[config.mk]
export PLATFORM = asap7
export DESIGN_NAME = sata_cmd_sequencer
export DESIGN_NICKNAME = d
export VERILOG_FILES = /design/src/rtl/sata_cmd_sequencer.sv
export SDC_FILE = /design/constraint.sdc
export NUM_CORES = 1
export LEC_CHECK = 0
export ABC_AREA = 0
export BUFFER_PORTS_ARGS = -buffer_cell BUFx2_ASAP7_75t_R
export CORE_MARGIN = 1.5
export CORE_UTILIZATION = 45
export CORNER = TC
export CTS_BUF_LIST = BUFx8_ASAP7_75t_R
export CTS_CLUSTER_SIZE = 10
export DETAILED_ROUTE_END_ITERATION = 8
export PLACE_DENSITY = 0.77
export SLEW_MARGIN = 20
export SYNTH_ARGS = -nofsm -noshare
export SYNTH_HDL_FRONTEND = slang
export SYNTH_SLANG_ARGS = --single-unit
[constraint.sdc]
# times in ps, capacitances in fF
create_clock -name i_clk -period 440 [get_ports i_clk]
set_clock_uncertainty 15 [all_clocks]
set_input_delay 22 -clock i_clk [delete_from_list [all_inputs] [get_ports i_clk]]
set_output_delay 22 -clock i_clk [all_outputs]
set_load 5 [all_outputs]
[src/rtl/sata_cmd_sequencer.sv]
// Issues one ATA command at a time through the SATA host shadow-register port.
// It writes the command registers, waits for IPF, reads the status byte and reports completion.
module sata_cmd_sequencer #(
    parameter logic [4:0]  ADDR_LBA_LO = 5'h01,
    parameter logic [4:0]  ADDR_LBA_HI = 5'h02,
    parameter logic [4:0]  ADDR_COUNT  = 5'h03,
    parameter logic [4:0]  ADDR_DEVICE = 5'h04,
    parameter logic [4:0]  ADDR_CMD    = 5'h05,
    parameter logic [4:0]  ADDR_STATUS = 5'h07,
    parameter logic [7:0]  DEVICE_VAL  = 8'h40,
    parameter int unsigned RD_LATENCY  = 1,
    parameter int unsigned TIMEOUT     = 32'd75000000
) (
    input  logic        i_clk,
    input  logic        i_reset,
    input  logic        i_linkup,
    input  logic        i_cmd_valid,
    output logic        o_cmd_ready,
    input  logic [7:0]  i_cmd_opcode,
    input  logic [47:0] i_cmd_lba,
    input  logic [15:0] i_cmd_count,
    input  logic        i_abort,
    output logic        o_host_write_en,
    output logic        o_host_read_en,
    output logic [4:0]  o_host_addr,
    output logic [31:0] o_host_data_in,
    input  logic [31:0] i_host_data_out,
    output logic        o_ce,
    input  logic        i_ipf,
    input  logic        i_r_err,
    input  logic        i_illegal_state,
    output logic        o_busy,
    output logic        o_done,
    output logic [7:0]  o_status,
    output logic [2:0]  o_err_code
);

    localparam logic [2:0] ERR_OK      = 3'd0;
    localparam logic [2:0] ERR_DEV     = 3'd1;
    localparam logic [2:0] ERR_TIMEOUT = 3'd2;
    localparam logic [2:0] ERR_R_ERR   = 3'd3;
    localparam logic [2:0] ERR_ILLEGAL = 3'd4;
    localparam logic [2:0] ERR_LINK    = 3'd5;
    localparam logic [2:0] ERR_ABORT   = 3'd6;

    typedef enum logic [2:0] {
        S_IDLE, S_WR, S_WAIT_IPF, S_RD, S_RD_WAIT, S_DONE
    } state_t;

    state_t      r_state;
    logic [2:0]  r_wr_idx;
    logic [31:0] r_timer;
    logic [1:0]  r_lat;
    logic        r_rerr_flag;
    logic        r_ill_flag;
    logic [7:0]  r_opcode;
    logic [47:0] r_lba;
    logic [15:0] r_count;
    logic        r_write_en;
    logic        r_read_en;
    logic [4:0]  r_addr;
    logic [31:0] r_data;
    logic        r_ce;
    logic        r_busy;
    logic        r_done;
    logic [7:0]  r_status;
    logic [2:0]  r_err_code;

    logic        w_active;
    logic        w_fin;
    logic [7:0]  w_fin_status;
    logic [2:0]  w_fin_err;
    logic        w_unused_data;

    // Address and data of write slot idx: LBA_LO, LBA_HI, COUNT, DEVICE, then the launching CMD
    function automatic logic [36:0] wr_word(input logic [2:0] idx, input logic [7:0] op,
                                            input logic [47:0] lba, input logic [15:0] cnt);
        case (idx)
            3'd0:    return {ADDR_LBA_LO, 8'h00, lba[23:0]};
            3'd1:    return {ADDR_LBA_HI, 8'h00, lba[47:24]};
            3'd2:    return {ADDR_COUNT, 16'h0000, cnt};
            3'd3:    return {ADDR_DEVICE, 24'h000000, DEVICE_VAL};
            default: return {ADDR_CMD, 24'h000000, op};
        endcase
    endfunction

    assign o_cmd_ready     = (r_state == S_IDLE) & i_linkup;
    assign o_host_write_en = r_write_en;
    assign o_host_read_en  = r_read_en;
    assign o_host_addr     = r_addr;
    assign o_host_data_in  = r_data;
    assign o_ce            = r_ce;
    assign o_busy          = r_busy;
    assign o_done          = r_done;
    assign o_status        = r_status;
    assign o_err_code      = r_err_code;
    assign w_unused_data   = ^i_host_data_out[31:8];

    // Decide whether this cycle ends the command, and with which status / error code
    always_comb begin
        w_fin        = 1'b0;
        w_fin_status = 8'h00;
        w_fin_err    = ERR_OK;
        w_active     = (r_state == S_WR) || (r_state == S_WAIT_IPF) ||
                       (r_state == S_RD) || (r_state == S_RD_WAIT);
        if (w_active && i_abort) begin
            w_fin     = 1'b1;
            w_fin_err = ERR_ABORT;
        end else if (w_active && !i_linkup) begin
            w_fin     = 1'b1;
            w_fin_err = ERR_LINK;
        end else if (r_state == S_WAIT_IPF && !i_ipf && r_timer == 32'(TIMEOUT - 1)) begin
            w_fin     = 1'b1;
            w_fin_err = ERR_TIMEOUT;
        end else if (r_state == S_RD_WAIT && r_lat == 2'(RD_LATENCY)) begin
            w_fin        = 1'b1;
            w_fin_status = i_host_data_out[7:0];
            if (r_ill_flag || i_illegal_state)  w_fin_err = ERR_ILLEGAL;
            else if (r_rerr_flag || i_r_err)    w_fin_err = ERR_R_ERR;
            else if (i_host_data_out[0])        w_fin_err = ERR_DEV;
            else                                w_fin_err = ERR_OK;
        end
    end

    always_ff @(posedge i_clk) begin
        if (i_reset) begin
            r_state     <= S_IDLE;
            r_wr_idx    <= 3'd0;
            r_timer     <= 32'd0;
            r_lat       <= 2'd0;
            r_rerr_flag <= 1'b0;
            r_ill_flag  <= 1'b0;
            r_opcode    <= 8'h00;
            r_lba       <= 48'h0;
            r_count     <= 16'h0000;
            r_write_en  <= 1'b0;
            r_read_en   <= 1'b0;
            r_addr      <= 5'h00;
            r_data      <= 32'h0;
            r_ce        <= 1'b0;
            r_busy      <= 1'b0;
            r_done      <= 1'b0;
            r_status    <= 8'h00;
            r_err_code  <= ERR_OK;
        end else begin
            r_write_en <= 1'b0;
            r_read_en  <= 1'b0;
            r_done     <= 1'b0;
            if (r_state != S_IDLE) begin
                if (i_r_err)         r_rerr_flag <= 1'b1;
                if (i_illegal_state) r_ill_flag  <= 1'b1;
            end
            if (w_fin) begin
                r_state    <= S_DONE;
                r_done     <= 1'b1;
                r_ce       <= 1'b0;
                r_status   <= w_fin_status;
                r_err_code <= w_fin_err;
            end else begin
                case (r_state)
                    S_IDLE: begin
                        if (i_cmd_valid && o_cmd_ready) begin
                            r_opcode          <= i_cmd_opcode;
                            r_lba             <= i_cmd_lba;
                            r_count           <= i_cmd_count;
                            r_rerr_flag       <= 1'b0;
                            r_ill_flag        <= 1'b0;
                            r_wr_idx          <= 3'd0;
                            r_write_en        <= 1'b1;
                            {r_addr, r_data}  <= wr_word(3'd0, i_cmd_opcode, i_cmd_lba, i_cmd_count);
                            r_ce              <= 1'b1;
                            r_busy            <= 1'b1;
                            r_state           <= S_WR;
                        end
                    end
                    S_WR: begin
                        if (r_wr_idx == 3'd4) begin
                            r_timer <= 32'd0;
                            r_state <= S_WAIT_IPF;
                        end else begin
                            r_wr_idx         <= r_wr_idx + 3'd1;
                            r_write_en       <= 1'b1;
                            {r_addr, r_data} <= wr_word(r_wr_idx + 3'd1, r_opcode, r_lba, r_count);
                        end
                    end
                    S_WAIT_IPF: begin
                        if (i_ipf) begin
                            r_read_en <= 1'b1;
                            r_addr    <= ADDR_STATUS;
                            r_state   <= S_RD;
                        end else begin
                            r_timer <= r_timer + 32'd1;
                        end
                    end
                    S_RD: begin
                        r_lat   <= 2'd1;
                        r_state <= S_RD_WAIT;
                    end
                    S_RD_WAIT: r_lat <= r_lat + 2'd1;
                    S_DONE: begin
                        r_busy  <= 1'b0;
                        r_state <= S_IDLE;
                    end
                    default: r_state <= S_IDLE;
                endcase
            end
        end
    end

endmodule

==> metrics.cfg, run 1 <==
[outcome]
outcome=completed

[die]
dieArea_um2=347
die_h_um=18.6
coreArea_um2=240
start_util_pct=45.7
pin_count=166
die_w_um=18.6
num_rows=57

[logic_synthesis]
yosysSeqAreaShare_pct=41.7
synth.avg_cell_area_um2=0.140
synth_area_um2=110
yosysWarnings=1
synth-seq-cells=157
synth-main-ff-cell=DFFHQNx1
ys_async_sr_fraction_pct=0
synthCells=786
yosysUniqueCellTypes=40

[setup_path]
cp-end-kind=flip-flop
setup.worst_path.end=r_timer[23]
worstSetupPathType=reg -> reg
critical_path_arrival_ps=457
critPathMaxFanout=31
startpoint=r_state[1]
r2r-start=r_state[1]
r2r_end=r_timer[23]
start_kind=flip-flop
regToRegSetupSlack_ps=25
reg2regPathDepth=8
worst_ep_required_time_ps=482

[timing]
slew_headroom_pct=41.7
setup_tns_ps=0
final.period_utilization_pct=94.2
hold_violations=0
rsz0062_at_grt=no
setup_viol=0
drv_slew=0
final.min_clock_period_ps=415
tightest_slew_ps=187
fmax_ghz=2.41

[drt]
vias_per_cell=7.10
drt-total-wl_mm=2.46
drc=0
routedLengthm2_um=929
drt_iter0_markers=256
vias=8401
avgRoutedWirePerCell_um=2.08
m4_length_um=258
drtPass1Iterations=4
ant_nets=0
routed-wl-m3_mm=1.18

[clocking]
cts_root_buffer=BUFx8
holdBufCountCts=171
clk_latency_ps=67
postCtsResizedCells=0
cts.sinks=157
cts_buffers=17
clk_pin_slew_ps=24
htree_levels=4
cts_setup_buffers=0
cts_tree=built
cts_max_path_buffers=2

[placed_design]
dp_hpwl_mm=1.59
place_inst=981
routabilityCongestion=0.577
io_buffers=131

[global_route]
grt_pass1_wl_mm=3.87
grt_max_degree=84
grt_usage_pct=8.47
first_global_vias=7988
grt_overflow=0

[hold_path]
hold_path_class=in -> reg

[power]
power_density_nw_per_um2=11300
ir_worst_vdd_mv=4.49
power.leakage_uw=0.122

[cells_and_area]
fin_cells=1184
layout-drive-gt1-share_pct=53.6
synthToLayoutAreaGrowth_pct=24.0
antenna_cells=0
mostFrequentLayoutCells=BUFx2 (302), DFFHQNx1 (157), OA211x2 (117)
final_net_count=1169
final_common_cell=BUFx2

[run]
drv_cap=0

-- synthesized netlist by cell type (all sizes together), types with 2 or more instances --
cell	instances	share of area [%]
AO221	5	0.66
OA21	15	1.4
OR2	26	2.1
OR5	6	0.64
OR4	21	2.0
OA22	8	1.1
AO32	2	0.21
DFFHQN	157	42
NAND2	116	9.3
XOR2	8	1.2
AOI21	4	0.42
INV	65	2.6
AND3	23	3.1
BUF	73	5.4
NOR2	19	1.6
OR3	25	2.0
AOI211	20	3.2
AND2	15	1.8
AND4	6	0.56
XNOR2	2	0.31
OA222	15	2.4
AO21	10	0.80
OAI21	23	2.4
OA211	117	12
-- how the worst min path moves through the flow --
stage	to	start	depth (start not counted)	slack [ps]
6_report	r_count[13]	i_cmd_count[13]	4	3
3_5_place_dp	o_host_read_en	i_ipf	2	31
5_1_grt	r_count[14]	i_cmd_count[14]	4	1
4_1_cts	o_err_code[0]	i_abort	5	3
2_1_floorplan	o_host_read_en	i_ipf	1	9
3_3_place_gp	o_host_read_en	i_ipf	2	31
-- stage by stage --
| stage | power [µW] | utilization (%) | setup WS (ps) | hold WS (ps) | cell area [µm²] |
|---|---|---|---|---|---|
| after global placement | 1190 | 49.4 | 40.0 | 31.3 | 119 |
| after detailed placement | 1190 | 49.4 | 36.8 | 31.4 | 119 |
| after CTS | 1540 | 56.7 | 35.8 | 2.90 | 136 |
| after floorplan | 1100 | - | 77.4 | 9.05 | 110 |
| final | 1540 | 56.7 | 25.4 | 2.98 | 136 |
| after global routing | 1590 | 56.7 | 13.5 | 1.07 | 136 |
-- power breakdown --
group | total [µW] | switching [µW] | leakage, µW | internal, µW
sequential | 618 | 54.1 | 0.0349 | 564
clock | 334 | 178 | 0.00592 | 157
combinational | 591 | 331 | 0.0807 | 260
-- metal layers --
| layer | global-route usage, % | share of wire, % | vias to the layer above |
|---|---|---|---|
| M1 | - | - | 3312 |
| M2 | 19.3 | 38 | 4460 |
| M3 | 16.9 | 48 | 544 |
| M4 | 3.12 | 10 | 83 |
| M5 | 2.06 | 3.5 | 2 |
| M6 | 0 | 0.041 | 0 |
| M7 | 0 | 0 | - |
-- kinds of logic after synthesis --
| group | Yosys count | share of synthesized area [%] |
|---|---|---|
| compound gates | 221 | 25.3 |
| simple gates | 259 | 23.5 |
| buf+inv | 138 | 8.03 |
| other cells | 1 | 0.0398 |
| xor+xnor | 10 | 1.47 |
| flops | 157 | 41.7 |
-- sequential cells by signal, indices dropped and copies added, names as in the netlist, 8 cells and up --
| register | count |
|---|---|
| o_host_data_in | 24 |
| r_lba | 48 |
| r_timer | 32 |
| o_status | 8 |
| r_opcode | 8 |
| r_count | 16 |
-- worst max-delay path: stages, from the launching register on --
cell and delay (ps):
DFFHQNx1 85, AND2x4 39, XNOR2x1 36, AND2x4 35, OR2x2 40, OR2x6 36
OA21x2 26, BUFx6f 30, OA211x2 53
-- layout make-up --
cell class                      instances  area [µm²]
Timing Repair Buffer                  316        23.5
Clock buffer                           18        3.15
Clock inverter                         14        1.98
Tie cell                               10       0.437
Multi-Input combinational cell        490        55.2
Tap cell                              114        3.32
Inverter                               65        2.87
Fill cell                            1083         104
Sequential cell                       157        45.8
No activity file was read; power rests on OpenSTA's default activity.
==> run 2, diff against run 1 <==
==> constraint.sdc (replaced) <==
# times in ps, capacitances in fF
create_clock -name i_clk -period 440 [get_ports i_clk]
set_clock_uncertainty 15 [all_clocks]
set_input_delay 44 -clock i_clk [delete_from_list [all_inputs] [get_ports i_clk]]
set_output_delay 44 -clock i_clk [all_outputs]
set_load 5 [all_outputs]
==> metrics.cfg, run 2 (synthesis results as in run 1) <==
[clocking]
holdBufCountCts=80
cts_max_path_buffers=2
postCtsResizedCells=0
cts_root_buffer=BUFx8
htree_levels=4
cts.sinks=157
clk_latency_ps=66
cts_setup_buffers=0
clk_pin_slew_ps=18
cts_tree=built
cts_buffers=17

[drt]
avgRoutedWirePerCell_um=2.15
vias_per_cell=7.32
drtPass1Iterations=4
drt-total-wl_mm=2.35
drc=0
vias=7991
drt_iter0_markers=169
ant_nets=0

[placed_design]
dpl_worst_slack_ps=41.6
dp_hpwl_mm=1.61
routabilityCongestion=0.571
io_buffers=131
place_area_um2=118

[setup_path]
r2r-start=r_state[1]
critical_path_arrival_ps=460
startpoint=r_state[1]
worst_ep_required_time_ps=482
cp-end-kind=flip-flop
critPathMaxFanout=31
worstSetupPathType=reg -> reg
regToRegSetupSlack_ps=23
start_kind=flip-flop

[timing]
final.min_clock_period_ps=417
fmax_ghz=2.40
setup_viol=0
drv_slew=0
final.period_utilization_pct=94.8
fin_ws_ps=22.7
slew_headroom_pct=46.3
rsz0062_at_grt=no
setup_tns_ps=0
hold_violations=0
tightest_slew_ps=172

[power]
power_frac_seq_pct=40.7
switching_share_pct=36.6
p_clk_share_pct=21.5
power.leakage_uw=0.115
ir_worst_vdd_mv=4.32
p_int_uw=962
power_uw=1520
power_density_nw_per_um2=11700
p_comb_share_pct=37.9
p_sw_uw=556

[cells_and_area]
fin_area_um2=129
layout-drive-gt1-share_pct=49.2
top_register=r_lba
mostFrequentLayoutCells=BUFx2 (211), DFFHQNx1 (157), OA211x2 (117)
postLayoutCoreUtil_pct=53.8
largest_reg_flops=48
final_net_count=1077
synthToLayoutAreaGrowth_pct=17.7
final_common_cell=BUFx2
antenna_cells=0

[global_route]
grt_usage_pct=8.13
grt_max_degree=82
first_global_vias=7369
grt_overflow=0
grt_pass1_wl_mm=3.70

[die]
dieArea_um2=347
die_w_um=18.6
num_rows=57
die_h_um=18.6
start_util_pct=45.7
coreArea_um2=240
pin_count=166

[run]
drv_cap=0

[hold_path]
min_from=i_cmd_lba[7]
hold_path_class=in -> reg

[outcome]
outcome=completed

-- run 2: through the flow --
step           instances  hold slack, ps
3_3_place_gp         980            36.8
2_1_floorplan        795            31.1
5_1_grt             1092          0.0754
6_report            1092            3.60
4_1_cts             1092           0.907
3_5_place_dp         980            39.6
-- run 2: per-layer routing --
| layer | part of all wire [%] | global-route usage (%) | up-vias | routed length [µm] |
|---|---|---|---|---|
| M7 | 0 | 0 | - | 0 |
| M6 | 0 | 0 | 0 | 0 |
| M5 | 3.7 | 2.24 | 0 | 87 |
| M4 | 10 | 2.91 | 80 | 239 |
| M3 | 47 | 15.6 | 475 | 1100 |
| M2 | 39 | 19.1 | 4308 | 920 |
| M1 | - | - | 3128 | - |
-- run 2: worst paths after layout --
kind              depth (start not counted)            end
setup / recovery                          8    r_timer[17]
hold reg to reg                           1  o_err_code[1]
hold / removal                            2       r_lba[7]
setup reg to reg                          8    r_timer[17]
-- run 2: worst max-delay path, cell delays in order (launching register included) --
cell      delay [ps]
DFFHQNx1          85
AND2x4            39
XNOR2x1           36
AND2x4            35
OR2x2             40
OR2x6             37
OA21x2            26
BUFx6f            30
OA211x2           54
-- run 2: final cells by class --
class | count | area, µm²
tie | 10 | 0.437
clock buffer | 17 | 2.97
multi-input combinational | 490 | 55.2
inverter | 65 | 2.87
tap | 114 | 3.32
clock inverter | 15 | 2.03
sequential | 157 | 45.8
fill | 1102 | 111
timing repair buffer | 224 | 16.7
-- run 2: power groups by stage --
stage                     clock network (µW)  logic [µW]  registers [µW]
after CTS                                327         576             618
after global routing                     342         602             621
after global placement                     0         559             634
after detailed placement                   0         562             634
after floorplan                            0         481             622
final                                    326         575             618
==> run 3, diff against run 2 <==
--- a/config.mk
+++ b/config.mk
@@ -5,7 +5,7 @@
 export SDC_FILE = /design/constraint.sdc
 export NUM_CORES = 1
 export LEC_CHECK = 0
-export ABC_AREA = 0
+export ABC_AREA = 1
 export BUFFER_PORTS_ARGS = -buffer_cell BUFx2_ASAP7_75t_R
 export CORE_MARGIN = 1.5
 export CORE_UTILIZATION = 45
@@ -13,7 +13,7 @@
 export CTS_BUF_LIST = BUFx8_ASAP7_75t_R
 export CTS_CLUSTER_SIZE = 10
 export DETAILED_ROUTE_END_ITERATION = 8
-export PLACE_DENSITY = 0.77
+export PLACE_DENSITY = 0.76
 export SLEW_MARGIN = 20
 export SYNTH_ARGS = -nofsm -noshare
 export SYNTH_HDL_FRONTEND = slang
==> metrics.cfg, run 3 <==
[timing]
tightest_slew_ps=262
fmax_ghz=2.40
hold_violations=0
setup_tns_ps=0
final.min_clock_period_ps=416
drv_slew=0
whs_ps=2.80
setup_viol=0
final.period_utilization_pct=94.6
slew_headroom_pct=18.2
rsz0062_at_grt=no

[logic_synthesis]
synth.avg_cell_area_um2=0.122
synth_area_leaders=DFFHQNx1 (33%), OA21x2 (12%), AOI21x1 (8.8%)
synth_area_um2=138
synth_common_cells=INVx1 (179), DFFHQNx1 (157), OA21x2 (156)
synth-main-ff-cell=DFFHQNx1
yosys.area.top_type=DFFHQNx1
yosysSeqAreaShare_pct=33.3
yosysMostFrequentCell=INVx1
yosysUniqueCellTypes=33
yosysWarnings=1
synthCells=1125
synth-seq-cells=157
ys_async_sr_fraction_pct=0
synth_top_area_share_pct=33.3

[cells_and_area]
regArea_um2=45.8
largest_reg_flops=48
top_register=r_lba
fillers=1471
final_net_count=1431
multiInputGateArea_um2=76.7
layout-drive-gt1-share_pct=37.2
fin_cells=1460
antenna_cells=0
final_common_cell=BUFx2
mostFrequentLayoutCells=BUFx2 (232), INVx1 (179), DFFHQNx1 (157)
synthToLayoutAreaGrowth_pct=15.6
postLayoutCoreUtil_pct=52.7

[drt]
drc=0
avgRoutedWirePerCell_um=2.01
drtPass1Iterations=4
ant_nets=0
drt-total-wl_mm=2.94
vias_per_cell=6.99
vias=10199
drt_iter0_markers=191

[hold_path]
min_from=i_cmd_count[5]
holdPathEnd=r_count[5]
whs_path_depth=3
hold_path_class=in -> reg

[global_route]
first_global_vias=9458
grt_pass1_wl_mm=4.61
grt_max_degree=83
grt_usage_pct=8.51
grt_overflow=0

[placed_design]
dp_hpwl_mm=2.05
io_buffers=131
routabilityCongestion=0.557
place_inst=1326

[setup_path]
crit_family=simple AND/OR/NAND/NOR gates
reg2regPathDepth=10
r2r_end=o_host_data_in[22]
cp_num_buf_inv=3
critPathMaxFanout=30
critical_path_arrival_ps=457
regToRegSetupSlack_ps=24
cp_slowest_cell=DFFHQNx1
worstPathCellList=INVx2 -> NAND3x2 -> NOR2x1 -> INVx1 -> NOR2x1 -> NAND3x1 -> NAND3x2 -> BUFx3 -> OAI21x1 -> AOI21x1
cp-end-kind=flip-flop
worstSetupPathType=reg -> reg
start_kind=flip-flop
slowest_delay_ps=75
r2r-start=r_state[1]
worst_ep_required_time_ps=480

[outcome]
outcome=completed

[clocking]
cts.sinks=157
cts_max_path_buffers=2
clk_pin_slew_ps=19
postCtsResizedCells=0
clk_latency_ps=67
cts_root_buffer=BUFx8
htree_levels=4
cts_tree=built
cts_buffers=17

[die]
coreArea_um2=301
pin_count=166
start_util_pct=45.6
num_rows=64
dieArea_um2=420
die_w_um=20.5
die_h_um=20.5

[power]
power_density_nw_per_um2=11100
ir_worst_vdd_mv=4.57
power_uw=1770
power.leakage_uw=0.141

[run]
drv_cap=0

==> run 3: worst max path at each step <==
stage	end	startpoint	slack, ps	cells past startpoint
after floorplan	o_host_write_en	r_state[2]	68	10
after global placement	o_host_data_in[17]	r_state[1]	41	10
after detailed placement	o_host_data_in[18]	r_state[1]	34	10
after CTS	o_host_data_in[15]	r_state[1]	24	10
after global routing	o_host_data_in[20]	r_state[1]	4	10
final	o_host_data_in[22]	r_state[1]	24	10
==> run 3: repair_timing <==
item,in CTS,in global routing
hold buffers,82,20
setup buffers,0,0
hold endpoints to repair,78,20
==> run 3: cell type report <==
class | instances | share of cell area, %
inverter | 183 | 5.10
tie | 10 | 0.275
timing repair buffer | 251 | 12.1
sequential | 157 | 28.8
tap | 128 | 2.35
clock buffer | 20 | 2.20
clock inverter | 12 | 0.936
multi-input combinational | 699 | 48.3
==> run 3: tightest hold or removal path: stages <==
cell,delay (ps)
BUFx2,15
BUFx2,17
OA21x2,22
==> run 3: logic make-up (layout without fill, tap and decap cells) <==
| group | count (synthesis) | after routing | share of synthesized area, % |
|---|---|---|---|
| AO/OA/AOI/OAI | 405 | 405 | 32.6 |
| XOR/XNOR | 15 | 15 | 1.75 |
| buffers and inverters | 268 | 466 | 10.9 |
| flip-flops | 157 | 157 | 33.3 |
| other | 1 | 10 | 0.0318 |
| AND/OR/NAND/NOR | 279 | 279 | 21.4 |
==> run 3: where the power goes <==
group | internal (µW) | switching, µW | leakage (µW) | total [µW]
registers | 562 | 30.0 | 0.0348 | 592
clock network | 167 | 170 | 0.00601 | 337
logic | 301 | 535 | 0.0997 | 836
==> run 3: through the flow <==
| stage | area (µm²) | worst slack, ps |
|---|---|---|
| floorplan | 138 | 68.4 |
| global placement | 147 | 41.2 |
| detailed placement | 147 | 34.2 |
| CTS | 158 | 24.3 |
| global route | 159 | 4.47 |
| finish | 159 | 23.9 |
==> run 3: per-layer routing <==
layer  up-vias  GRT usage (%)  wire [µm]
M7           -              0          0
M5           0           2.07        106
M4         116           2.54        275
M6           0              0          0
M1        4053              -          -
M2        5508           19.5       1130
M3         522           17.2       1430
